===== config.mk =====
export PLATFORM = asap7
export DESIGN_NAME = ysyx_040729_trap_ctrl
export DESIGN_NICKNAME = d
export VERILOG_FILES = /design/src/rtl/ysyx_040729_trap_ctrl.sv
export SDC_FILE = /design/constraint.sdc
export NUM_CORES = 1
export LEC_CHECK = 0
export ABC_AREA = 0
export BUFFER_PORTS_ARGS = -buffer_cell BUFx2_ASAP7_75t_R
export CORE_ASPECT_RATIO = 0.6
export CORE_MARGIN = 0.75
export CORE_UTILIZATION = 40
export CORNER = BC
export DETAILED_ROUTE_END_ITERATION = 16
export PLACE_DENSITY = 0.79
export SLEW_MARGIN = 25
export SYNTH_ARGS = -nofsm -noshare
export SYNTH_HDL_FRONTEND = slang
export SYNTH_SLANG_ARGS = --single-unit

===== constraint.sdc =====
# times in ps, capacitances in fF
create_clock -name clk -period 520 [get_ports clk]
set_clock_uncertainty 20 [all_clocks]
set_input_delay 104 -clock clk [delete_from_list [all_inputs] [get_ports clk]]
set_output_delay 104 -clock clk [all_outputs]
set_load 1 [all_outputs]

===== src/rtl/ysyx_040729_trap_ctrl.sv =====
// ----------------------------------------------------------------------------
// ysyx_040729_trap_ctrl
//   Machine-mode trap/return sequencer sitting at the commit boundary.
//   On an accepted interrupt or ECALL it writes mepc, mcause and mstatus
//   one per cycle, then asks fetch to redirect to the trap vector. On MRET it
//   restores mstatus and redirects to mepc. The pipeline is stalled for the
//   whole sequence.
//
// Ports
//   clk, rst_n        clock (rising edge), asynchronous active-low reset
//   inst_valid        instruction present at the commit boundary
//   inst_pc           PC of that instruction
//   ecall, mret       instruction kind, qualified by inst_valid
//   ext_irq, tmr_irq  interrupt pending levels
//   meie, mtie        per-source interrupt enables (mie CSR)
//   mtvec, mepc_in    current trap vector and mepc CSR values
//   redirect_ready    fetch accepts the redirect
//   stall             freeze pipeline / block commit
//   csr_we/waddr/wdata  single-port CSR write strobe, address, data
//   redirect_valid/pc   PC redirect request and target
//   mstatus_mie/mpie  internally held mstatus.MIE / mstatus.MPIE
// ----------------------------------------------------------------------------
module ysyx_040729_trap_ctrl #(
    parameter int DATA_WIDTH = 64
) (
    input  logic                  clk,
    input  logic                  rst_n,
    input  logic                  inst_valid,
    input  logic [DATA_WIDTH-1:0] inst_pc,
    input  logic                  ecall,
    input  logic                  mret,
    input  logic                  ext_irq,
    input  logic                  tmr_irq,
    input  logic                  meie,
    input  logic                  mtie,
    input  logic [DATA_WIDTH-1:0] mtvec,
    input  logic [DATA_WIDTH-1:0] mepc_in,
    input  logic                  redirect_ready,
    output logic                  stall,
    output logic                  csr_we,
    output logic [11:0]           csr_waddr,
    output logic [DATA_WIDTH-1:0] csr_wdata,
    output logic                  redirect_valid,
    output logic [DATA_WIDTH-1:0] redirect_pc,
    output logic                  mstatus_mie,
    output logic                  mstatus_mpie
);

    typedef enum logic [2:0] {
        IDLE     = 3'd0,
        T_EPC    = 3'd1,
        T_CAUSE  = 3'd2,
        T_STATUS = 3'd3,
        R_STATUS = 3'd4,
        REDIR    = 3'd5
    } state_t;

    localparam logic [11:0] ADDR_MSTATUS = 12'h300;
    localparam logic [11:0] ADDR_MEPC    = 12'h341;
    localparam logic [11:0] ADDR_MCAUSE  = 12'h342;

    // mcause layout: interrupt flag in the MSB, exception code in [3:0].
    function automatic logic [DATA_WIDTH-1:0] make_cause(input logic irq, input logic [3:0] code);
        logic [DATA_WIDTH-1:0] c;
        c = '0;
        c[DATA_WIDTH-1] = irq;
        c[3:0] = code;
        return c;
    endfunction

    state_t                state_r, next_state_s;
    logic [DATA_WIDTH-1:0] pc_r, pc_next_s;
    logic [DATA_WIDTH-1:0] cause_r, cause_next_s;
    logic [DATA_WIDTH-1:0] target_r, target_next_s;
    logic                  mie_r, mie_next_s;
    logic                  mpie_r, mpie_next_s;

    logic                  ev_valid_s;
    logic                  ext_take_s, tmr_take_s, ecall_take_s, mret_take_s;
    logic [DATA_WIDTH-1:0] vec_base_s, vec_off_s, trap_target_s;

    // rst_n is folded in so stall stays low while reset is held.
    assign ev_valid_s   = inst_valid & rst_n;
    assign ext_take_s   = ev_valid_s & ext_irq & meie & mie_r;
    assign tmr_take_s   = ev_valid_s & tmr_irq & mtie & mie_r;
    assign ecall_take_s = ev_valid_s & ecall;
    assign mret_take_s  = ev_valid_s & mret;

    // Vectored mode only applies to interrupts; exceptions always use the base.
    assign vec_base_s    = {mtvec[DATA_WIDTH-1:2], 2'b00};
    assign vec_off_s     = DATA_WIDTH'({cause_r[3:0], 2'b00});
    assign trap_target_s = ((mtvec[1:0] == 2'b01) && cause_r[DATA_WIDTH-1])
                         ? (vec_base_s + vec_off_s) : vec_base_s;

    // Next-state, datapath updates and output decode of the sequencer.
    always_comb begin
        next_state_s     = state_r;
        pc_next_s        = pc_r;
        cause_next_s     = cause_r;
        target_next_s    = target_r;
        mie_next_s       = mie_r;
        mpie_next_s      = mpie_r;
        stall            = 1'b0;
        csr_we           = 1'b0;
        csr_waddr        = 12'h000;
        csr_wdata        = '0;
        redirect_valid   = 1'b0;
        redirect_pc      = '0;
        case (state_r)
            IDLE: begin
                if (ext_take_s) begin
                    stall        = 1'b1;
                    cause_next_s = make_cause(1'b1, 4'hB);
                    pc_next_s    = inst_pc;
                    next_state_s = T_EPC;
                end else if (tmr_take_s) begin
                    stall        = 1'b1;
                    cause_next_s = make_cause(1'b1, 4'h7);
                    pc_next_s    = inst_pc;
                    next_state_s = T_EPC;
                end else if (ecall_take_s) begin
                    stall        = 1'b1;
                    cause_next_s = make_cause(1'b0, 4'hB);
                    pc_next_s    = inst_pc;
                    next_state_s = T_EPC;
                end else if (mret_take_s) begin
                    stall        = 1'b1;
                    next_state_s = R_STATUS;
                end else begin
                    next_state_s = IDLE;
                end
            end
            T_EPC: begin
                stall        = 1'b1;
                csr_we       = 1'b1;
                csr_waddr    = ADDR_MEPC;
                csr_wdata    = pc_r;
                next_state_s = T_CAUSE;
            end
            T_CAUSE: begin
                stall        = 1'b1;
                csr_we       = 1'b1;
                csr_waddr    = ADDR_MCAUSE;
                csr_wdata    = cause_r;
                next_state_s = T_STATUS;
            end
            T_STATUS: begin
                stall         = 1'b1;
                csr_we        = 1'b1;
                csr_waddr     = ADDR_MSTATUS;
                csr_wdata[7]  = mie_r;
                mpie_next_s   = mie_r;
                mie_next_s    = 1'b0;
                target_next_s = trap_target_s;
                next_state_s  = REDIR;
            end
            R_STATUS: begin
                stall         = 1'b1;
                csr_we        = 1'b1;
                csr_waddr     = ADDR_MSTATUS;
                csr_wdata[7]  = 1'b1;
                csr_wdata[3]  = mpie_r;
                mie_next_s    = mpie_r;
                mpie_next_s   = 1'b1;
                target_next_s = mepc_in;
                next_state_s  = REDIR;
            end
            REDIR: begin
                stall          = 1'b1;
                redirect_valid = 1'b1;
                redirect_pc    = target_r;
                if (redirect_ready) begin
                    next_state_s = IDLE;
                end else begin
                    next_state_s = REDIR;
                end
            end
            default: begin
                next_state_s = IDLE;
            end
        endcase
    end

    // State and latched trap context registers.
    always_ff @(posedge clk or negedge rst_n) begin
        if (!rst_n) begin
            state_r  <= IDLE;
            pc_r     <= '0;
            cause_r  <= '0;
            target_r <= '0;
            mie_r    <= 1'b0;
            mpie_r   <= 1'b0;
        end else begin
            state_r  <= next_state_s;
            pc_r     <= pc_next_s;
            cause_r  <= cause_next_s;
            target_r <= target_next_s;
            mie_r    <= mie_next_s;
            mpie_r   <= mpie_next_s;
        end
    end

    assign mstatus_mie  = mie_r;
    assign mstatus_mpie = mpie_r;

endmodule


==> results.toml, run 1 <==
[status]
run_status = "finished, final reports clean"

[clock_network]
cts-root-buf = "BUFx8"
cts_buffer_depth = 2
clock_sinks = 137
htree_levels = 4
cts_tree = "built"
clk_pin_slew_ps = 9
ctsHoldBuffers = 0
cts_resized = 0
cts_buffers = 17
insertion_delay_ps = 59
post_cts.repair.setup_buffers = 0

[yosys]
yosysTopAreaCell = "DFFASRHQNx1"
synth_seq_area_share_pct = 41.2
synth_seq_cells = 137
yosys.cell_count.top_type = "NOR2x1"
avgSynthCellArea_um2 = 0.141
yosys-top-cells-area = "DFFASRHQNx1 (41%), NOR2x1 (13%), AO21x1 (5.6%), AND4x1 (4.5%), XOR2x2 (3.6%)"
yosysUniqueCellTypes = 34
ys_warn_count = 1
synth_top_area_share_pct = 41.2
synth-main-ff-cell = "DFFASRHQNx1"
synth_commonest_cells = "NOR2x1 (191), DFFASRHQNx1 (137), AO21x1 (80), INVx1 (72), BUFx2 (61)"
syn_area_um2 = 126
synthArstFlopShare_pct = 100
syn-instance-count = 895

[worst_setup_path]
critPathSlowestCell = "INVx1"
critical_path_class = "flop to output pin"
critPathArrivalTime_ps = 325
r2r_setup_slack_ps = 164
crit_family = "buffers and inverters"
path_buf_inv = 3
cp-end-kind = "output pin"
worstSetupStartpoint = "state_r[2]"
slowest_delay_ps = 58
cp_cell_sequence = "INVx1, OR3x2, BUFx6f, NOR2x1, BUFx2"
cp-start-kind = "flop"
reg2reg_from = "state_r[2]"
crit_required_ps = 396
cp_max_fo = 64

[min_path]
hp-start = "pc_r[7]"
holdCritPathClass = "flop to flop"

[timing]
fmax_ghz = 2.23
finalSetupTns_ps = 0
fin_crit_ps = 449
setup_viol = 0
finalMaxSlewViolations = 0
slew_headroom_pct = 36.6
hold_viol = 0
worstMarginPinSlew_ps = 203
fin_crit_sh_pct = 86.4
rsz0062_at_grt = "no"
setup_ws_ps = 70.6

[power_and_ir_drop]
p_sw_share_pct = 35.0
comb_power_share_pct = 41.2
ir_drop_mv = 4.29
power.share.clock_pct = 22.7
cellPowerDensity_nw_per_um2 = 15000
p_leak_nw = 83.1
p_int_mw = 1.58
pwr-share-seq_pct = 36.0
p_switching_mw = 0.853

[route]
wl_m3_um = 1500
m4WireLength_um = 490
dr_total_vias = 10758
drt_iter0_markers = 342
wl_per_cell_um = 2.57
firstDrtPassIters = 4
totalWireLength_um = 3710
route.layer.m2.wl_um = 1400
ant_nets = 0
viasPerCell = 7.44
drc_errors = 0

[die]
dieArea_um2 = 372
die_h_um = 15.2
core_um2 = 309
ios = 347
die_w_um = 24.4
rows = 50
initial_utilization_pct = 40.8

[place]
io_buffers = 339
dp_slack_ps = 127
gp_congestion = 0.575
hpwl_um = 2810

[flow_run]
drv_cap = 0

[finish]
final_nets = 1535
area_delta_synth_final_pct = 29.0
drive_gt1_share_pct = 36.7
fillers = 1629
num_antenna_cells = 0

[global_routing]
grt_pass1_wl_um = 5440
grt_pass1_vias = 9964
grt_max_degree = 123
grt_usage_pct = 11.9
overflow = 0
[flip-flops by register name, indices dropped and copies added (netlist names)]
| name | flops |
|---|---|
| mstatus_mie | 1 |
| cause_r | 4 |
| state_r | 3 |
| mstatus_mpie | 1 |
| pc_r | 64 |
| target_r | 64 |
[area by class of cell]
class | count | area [um2] | area share [%]
multi-input combinational | 616 | 65.5 | 40.3
clock inverter | 8 | 0.889 | 0.547
clock buffer | 23 | 6.39 | 3.93
tie | 144 | 6.30 | 3.87
tap | 100 | 2.92 | 1.79
inverter | 72 | 3.15 | 1.94
sequential | 137 | 51.9 | 31.9
timing repair buffer | 345 | 25.5 | 15.7
[power by group through the flow]
stage / combinational (mW) / clock, mW / sequential (mW)
after floorplan: 0.779 / 0 / 0.860
after global placement: 0.989 / 0 / 0.881
after detailed placement: 1.00 / 0 / 0.882
after CTS: 1.00 / 0.560 / 0.878
after global routing: 1.05 / 0.571 / 0.889
final: 1.00 / 0.554 / 0.878
[logic make-up (layout without fill, tap and decap cells)]
| kind of cell | after synthesis | after routing | synth area share, % |
|---|---|---|---|
| xor+xnor | 62 | 62 | 8.12 |
| simple gates | 360 | 360 | 26.3 |
| other cells | 2 | 144 | 0.0694 |
| flops | 137 | 137 | 41.2 |
| buf+inv | 140 | 448 | 6.79 |
| compound gates | 194 | 194 | 17.5 |
[metal layers]
layer	track usage, %	share of wire, %
M7	0	0
M6	0	0
M5	5.87	8.4
M4	4.27	13
M3	19.6	41
M2	29.7	38
[tightest hold or removal path, cell delays in order, from the launching register on]
cell         delay [ps]
DFFASRHQNx1          37
INVx1                 7
AO21x1               15
[metrics by stage]
stage	util (%)	instances	area (um2)	total power, mW	hold WS, ps
4_1_cts	52.6	1445	163	2.44	28.3
3_5_place_dp	50.2	1414	155	1.88	27.8
2_1_floorplan	-	1037	132	1.64	25.9
6_report	52.6	1445	163	2.44	28.1
5_1_grt	52.6	1445	163	2.51	29.8
3_3_place_gp	50.2	1414	155	1.87	27.9
[worst paths after layout]
path | endpoint | depth (start not counted)
min in group asynchronous | pc_r[30] | 1
max | csr_wdata[17] | 5
max reg2reg | target_r[60] | 5
min reg2reg | pc_r[7] | 2
max in group asynchronous | target_r[8] | 2
min | pc_r[7] | 2
[layout by cell type, fill, tap and decap left out, types with 5 or more instances in the layout]
cell type      n
OA21x2        30
BUFx2        340
AO221x1        7
AOI21x1        8
AOI22x1       23
BUFx16f       16
AND4x1        55
AO32x1        12
AND5x1        23
NOR2x1       191
TIELOx1        7
DFFASRHQNx1  137
XOR2x1        20
NAND2x1       20
TIEHIx1      137
INVx1         72
OA222x2       19
INVx3          5
OA211x2        5
AO21x1        80
OR3x1          9
XOR2x2        28
AND3x1        40
XNOR2x2       14
AND2x2        14
Note: power is estimated with default switching activity, not from simulation.
==> run 2, diff against run 1 <==
clock period = 500 ps   (was 520 ps; I/O delays follow)
==> results.toml, run 2 (synthesized netlist as in run 1, its figures left out) <==
[global_routing]
overflow = 0
grt_max_degree = 125
grt_pass1_vias = 9894
grt_pass1_wl_um = 5420
grt_usage_pct = 11.9

[worst_setup_path]
cp_max_fo = 27
cp-start-kind = "flop"
critical_path_class = "flop to output pin"
cp-end-kind = "output pin"
critPathArrivalTime_ps = 293
crit_required_ps = 380
r2r_setup_slack_ps = 165

[route]
viasPerCell = 7.57
drt_iter0_markers = 324
wl_per_cell_um = 2.56
drc_errors = 0
dr_total_vias = 10957
ant_nets = 0
firstDrtPassIters = 4
totalWireLength_um = 3710

[clock_network]
cts_tree = "built"
cts-root-buf = "BUFx8"
cts_buffer_depth = 2
post_cts.repair.setup_buffers = 0
ctsHoldBuffers = 0
cts_buffers = 17
clock_sinks = 137
insertion_delay_ps = 59
htree_levels = 4
cts_resized = 0
clk_pin_slew_ps = 10

[timing]
fin_crit_sh_pct = 82.7
rsz0062_at_grt = "no"
setup_ws_ps = 86.7
worstMarginPinSlew_ps = 223
slew_headroom_pct = 30.4
finalMaxSlewViolations = 0
setup_viol = 0
fin_crit_ps = 413
fmax_ghz = 2.42
hold_viol = 0
finalSetupTns_ps = 0

[power_and_ir_drop]
p_leak_nw = 83.2
cellPowerDensity_nw_per_um2 = 15600
ir_drop_mv = 5.28

[place]
gp_congestion = 0.579
hpwl_um = 2830
dp_slack_ps = 116
placed_cell_area_um2 = 156
io_buffers = 339

[finish]
reg_top3 = "pc_r x64, target_r x64, cause_r x4"
mostFrequentLayoutCell = "BUFx2"
drive_gt1_share_pct = 36.9
fillers = 1602
num_antenna_cells = 0
postLayoutCellArea_um2 = 163
final_cell_mix = "BUFx2 (339), NOR2x1 (191), DFFASRHQNx1 (137), TIEHIx1 (137), AO21x1 (80)"
final_nets = 1538
area_delta_synth_final_pct = 29.2

[min_path]
holdCritPathClass = "input pin to asynchronous set/reset pin"

[die]
core_um2 = 309
die_h_um = 15.2
dieArea_um2 = 372
initial_utilization_pct = 40.8
ios = 347
die_w_um = 24.4
rows = 50

[flow_run]
drv_cap = 0

[status]
run_status = "finished, final reports clean"
-- run 2: stage by stage --
stage          util (%)  total power, mW  hold slack, ps  cells
2_1_floorplan         -             1.70            25.9   1037
3_3_place_gp       50.3             1.95            28.5   1417
3_5_place_dp       50.3             1.96            29.8   1417
4_1_cts            52.7             2.54            27.2   1448
5_1_grt            52.7             2.61            26.5   1448
6_report           52.7             2.53            27.7   1448
-- run 2: worst paths after layout --
check	startpoint	to	depth (start not counted)
min in group clk	target_r[1]	target_r[1]	2
max in group asynchronous	rst_n	target_r[8]	2
max	state_r[1]	redirect_pc[30]	5
min	rst_n	pc_r[30]	1
max reg2reg	state_r[2]	target_r[41]	6
min reg2reg	target_r[1]	target_r[1]	2
-- run 2: metal layers --
layer	wire length, um	vias to the layer above	global-route usage, %
M1	-	3824	-
M2	1410	5868	29.1
M3	1480	976	19.5
M4	503	289	4.78
M5	321	0	5.85
M6	0	0	0
M7	0	-	0
-- run 2: cell type report --
cell class	count	area, um2	share of cell area [%]
repair buffers	348	25.7	15.8
tie cells	144	6.30	3.87
well taps	100	2.92	1.79
clock inverters	8	0.904	0.555
multi-input cells	616	65.5	40.3
clock buffers	23	6.37	3.91
inverters	72	3.15	1.93
flip-flops and latches	137	51.9	31.9
-- run 2: power breakdown --
part | total [mW] | switching (mW) | internal, mW
registers | 0.915 | 0.189 | 0.726
clock network | 0.575 | 0.205 | 0.370
logic | 1.05 | 0.497 | 0.549
-- run 2: worst max-delay path, cell delays in order (launching register included) --
cell         delay, ps
DFFASRHQNx1         58
INVx1               23
OR3x2               58
BUFx3               52
NOR2x1              15
BUFx2               17
==> run 3, diff against run 2 <==
ABC_AREA = 1   (was 0)
PLACE_DENSITY = 0.77   (was 0.79)
clock period = 393 ps   (was 500 ps; I/O delays follow)
==> results.toml, run 3 <==
[status]
run_status = "finished, final reports clean"

[route]
drc_errors = 0
wl_per_cell_um = 2.60
drt_iter0_markers = 330
ant_nets = 0
totalWireLength_um = 4760
m4WireLength_um = 789
firstDrtPassIters = 6
route.layer.m2.wl_um = 1690
viasPerCell = 7.30
top_layer_used = "M7"
dr_total_vias = 13340
wl_m3_um = 1860

[clock_network]
htree_levels = 4
clk_pin_slew_ps = 11
cts-root-buf = "BUFx8"
cts_tree = "built"
cts_buffers = 17
clock_sinks = 137
insertion_delay_ps = 60
ctsHoldBuffers = 0
cts_buffer_depth = 2

[yosys]
syn_area_um2 = 153
yosysTopAreaCell = "DFFASRHQNx1"
syn-instance-count = 1233
avgSynthCellArea_um2 = 0.124
synth_commonest_cells = "NOR2x1 (203), INVx1 (143), DFFASRHQNx1 (137), AO21x1 (124), NAND2x1 (124)"
synth_top_area_share_pct = 34.0
yosysUniqueCellTypes = 42
yosys.cell_count.top_type = "NOR2x1"
ys_warn_count = 1
synth_seq_area_share_pct = 34.0
yosys-top-cells-area = "DFFASRHQNx1 (34%), NOR2x1 (12%), AO21x1 (7.1%), NAND2x1 (7.1%), AND3x1 (5.7%)"
synth-main-ff-cell = "DFFASRHQNx1"
synthArstFlopShare_pct = 100
synth_seq_cells = 137

[timing]
fin_crit_sh_pct = 95.6
setup_viol = 0
whs_ps = 4.81
rsz0062_at_grt = "no"
fmax_ghz = 2.66
fin_crit_ps = 376
slew_headroom_pct = 36.8
worstMarginPinSlew_ps = 202
finalMaxSlewViolations = 0
hold_viol = 0
finalSetupTns_ps = 0

[worst_setup_path]
reg2reg_depth = 7
crit_family = "buffers and inverters"
cp.depth = 6
cp_max_fo = 18
slowest_delay_ps = 55
cp-start-kind = "flop"
cp_cell_sequence = "BUFx3, AND3x1, INVx2, BUFx6f, NOR2x1, BUFx2"
reg2reg_to = "target_r[32]"
reg2reg_from = "state_r[2]"
critPathSlowestCell = "DFFASRHQNx1"
critPathArrivalTime_ps = 277
cp-end-kind = "output pin"
path_buf_inv = 4
critical_path_class = "flop to output pin"
crit_required_ps = 294
r2r_setup_slack_ps = 63

[die]
die_w_um = 26.7
die_h_um = 16.6
rows = 55
dieArea_um2 = 444
ios = 347
initial_utilization_pct = 40.9
core_um2 = 374

[power_and_ir_drop]
comb_power_share_pct = 45.5
p_sw_share_pct = 39.6
ir_drop_mv = 5.81
pwr-share-seq_pct = 31.9
p_leak_nw = 100
p_int_mw = 2.02
p_switching_mw = 1.32
cellPowerDensity_nw_per_um2 = 17400
power.share.clock_pct = 22.5

[finish]
reg_top3 = "pc_r x64, target_r x64, cause_r x4"
final_util_pct = 51.4
drive_gt1_share_pct = 28.8
final_cell_mix = "BUFx2 (338), NOR2x1 (202), INVx1 (142), DFFASRHQNx1 (137), TIEHIx1 (137)"
mostFrequentLayoutCell = "BUFx2"
area_delta_synth_final_pct = 25.9
final_cells = 1828
final_nets = 1880
num_antenna_cells = 0

[min_path]
holdCritPathClass = "input pin to asynchronous set/reset pin"

[global_routing]
grt_max_degree = 87
grt_pass1_wl_um = 6980
grt_usage_pct = 12.8
grt_pass1_vias = 12199
overflow = 0

[place]
dp_cells = 1794
hpwl_um = 3810
gp_congestion = 0.643
io_buffers = 339

[flow_run]
drv_cap = 0
==> run 3: area by class of cell <==
| class | count | area [um2] |
|---|---|---|
| Clock inverter | 10 | 1.59 |
| Timing Repair Buffer | 359 | 27.0 |
| Clock buffer | 21 | 6.24 |
| Fill cell | 1919 | 181 |
| Multi-Input combinational cell | 872 | 88.6 |
| Tie cell | 144 | 6.30 |
| Tap cell | 138 | 4.02 |
| Inverter | 147 | 6.50 |
| Sequential cell | 137 | 51.9 |
==> run 3: per-layer routing <==
| metal | track usage [%] | vias up |
|---|---|---|
| M1 | - | 4762 |
| M2 | 31.3 | 6978 |
| M3 | 20.4 | 1243 |
| M4 | 5.62 | 351 |
| M5 | 6.68 | 4 |
| M6 | 0.0852 | 2 |
| M7 | 0.152 | - |
==> run 3: worst max-delay path by stage <==
stage	slack, ps	from	end
2_1_floorplan	62	inst_valid	stall
3_3_place_gp	54	state_r[2]	target_r[2]
3_5_place_dp	50	state_r[2]	target_r[2]
4_1_cts	2	state_r[2]	redirect_pc[46]
5_1_grt	2	state_r[2]	redirect_pc[36]
6_report	17	state_r[2]	csr_wdata[27]
==> run 3: worst reg2reg max path, stage delays in order (launching register included) <==
cell         delay (ps)
DFFASRHQNx1          55
INVx1                20
AND3x4               27
BUFx3                46
INVx1                91
NAND2x1              34
OAI21x1              12
NAND2x1              10
==> run 3: power groups by stage <==
stage	logic [mW]	clock network, mW	registers [mW]
after detailed placement	1.50	0	1.08
after global routing	1.59	0.778	1.08
final	1.52	0.754	1.07
after CTS	1.50	0.760	1.07
after floorplan	1.18	0	1.05
after global placement	1.48	0	1.08
==> run 3: cell families after synthesis <==
group                  share of synthesized area, %
buffers and inverters                          8.06
XOR/XNOR                                       3.07
AO/OA/AOI/OAI                                  19.3
other                                        0.0573
flip-flops                                     34.0
AND/OR/NAND/NOR                                35.5
==> run 3: repair_timing <==
item,CTS,global route
endpoints found under the setup margin,14,12
endpoints found under the hold margin,0,0
resized for setup,2,0
setup buffers,0,2
==> run 3: through the flow <==
stage | total power [mW] | setup slack [ps] | cell area (um2)
finish | 3.34 | 17.3 | 192
CTS | 3.33 | 1.93 | 192
floorplan | 2.23 | 61.7 | 159
global placement | 2.56 | 53.8 | 184
detailed placement | 2.57 | 49.8 | 184
global route | 3.45 | 2.07 | 192
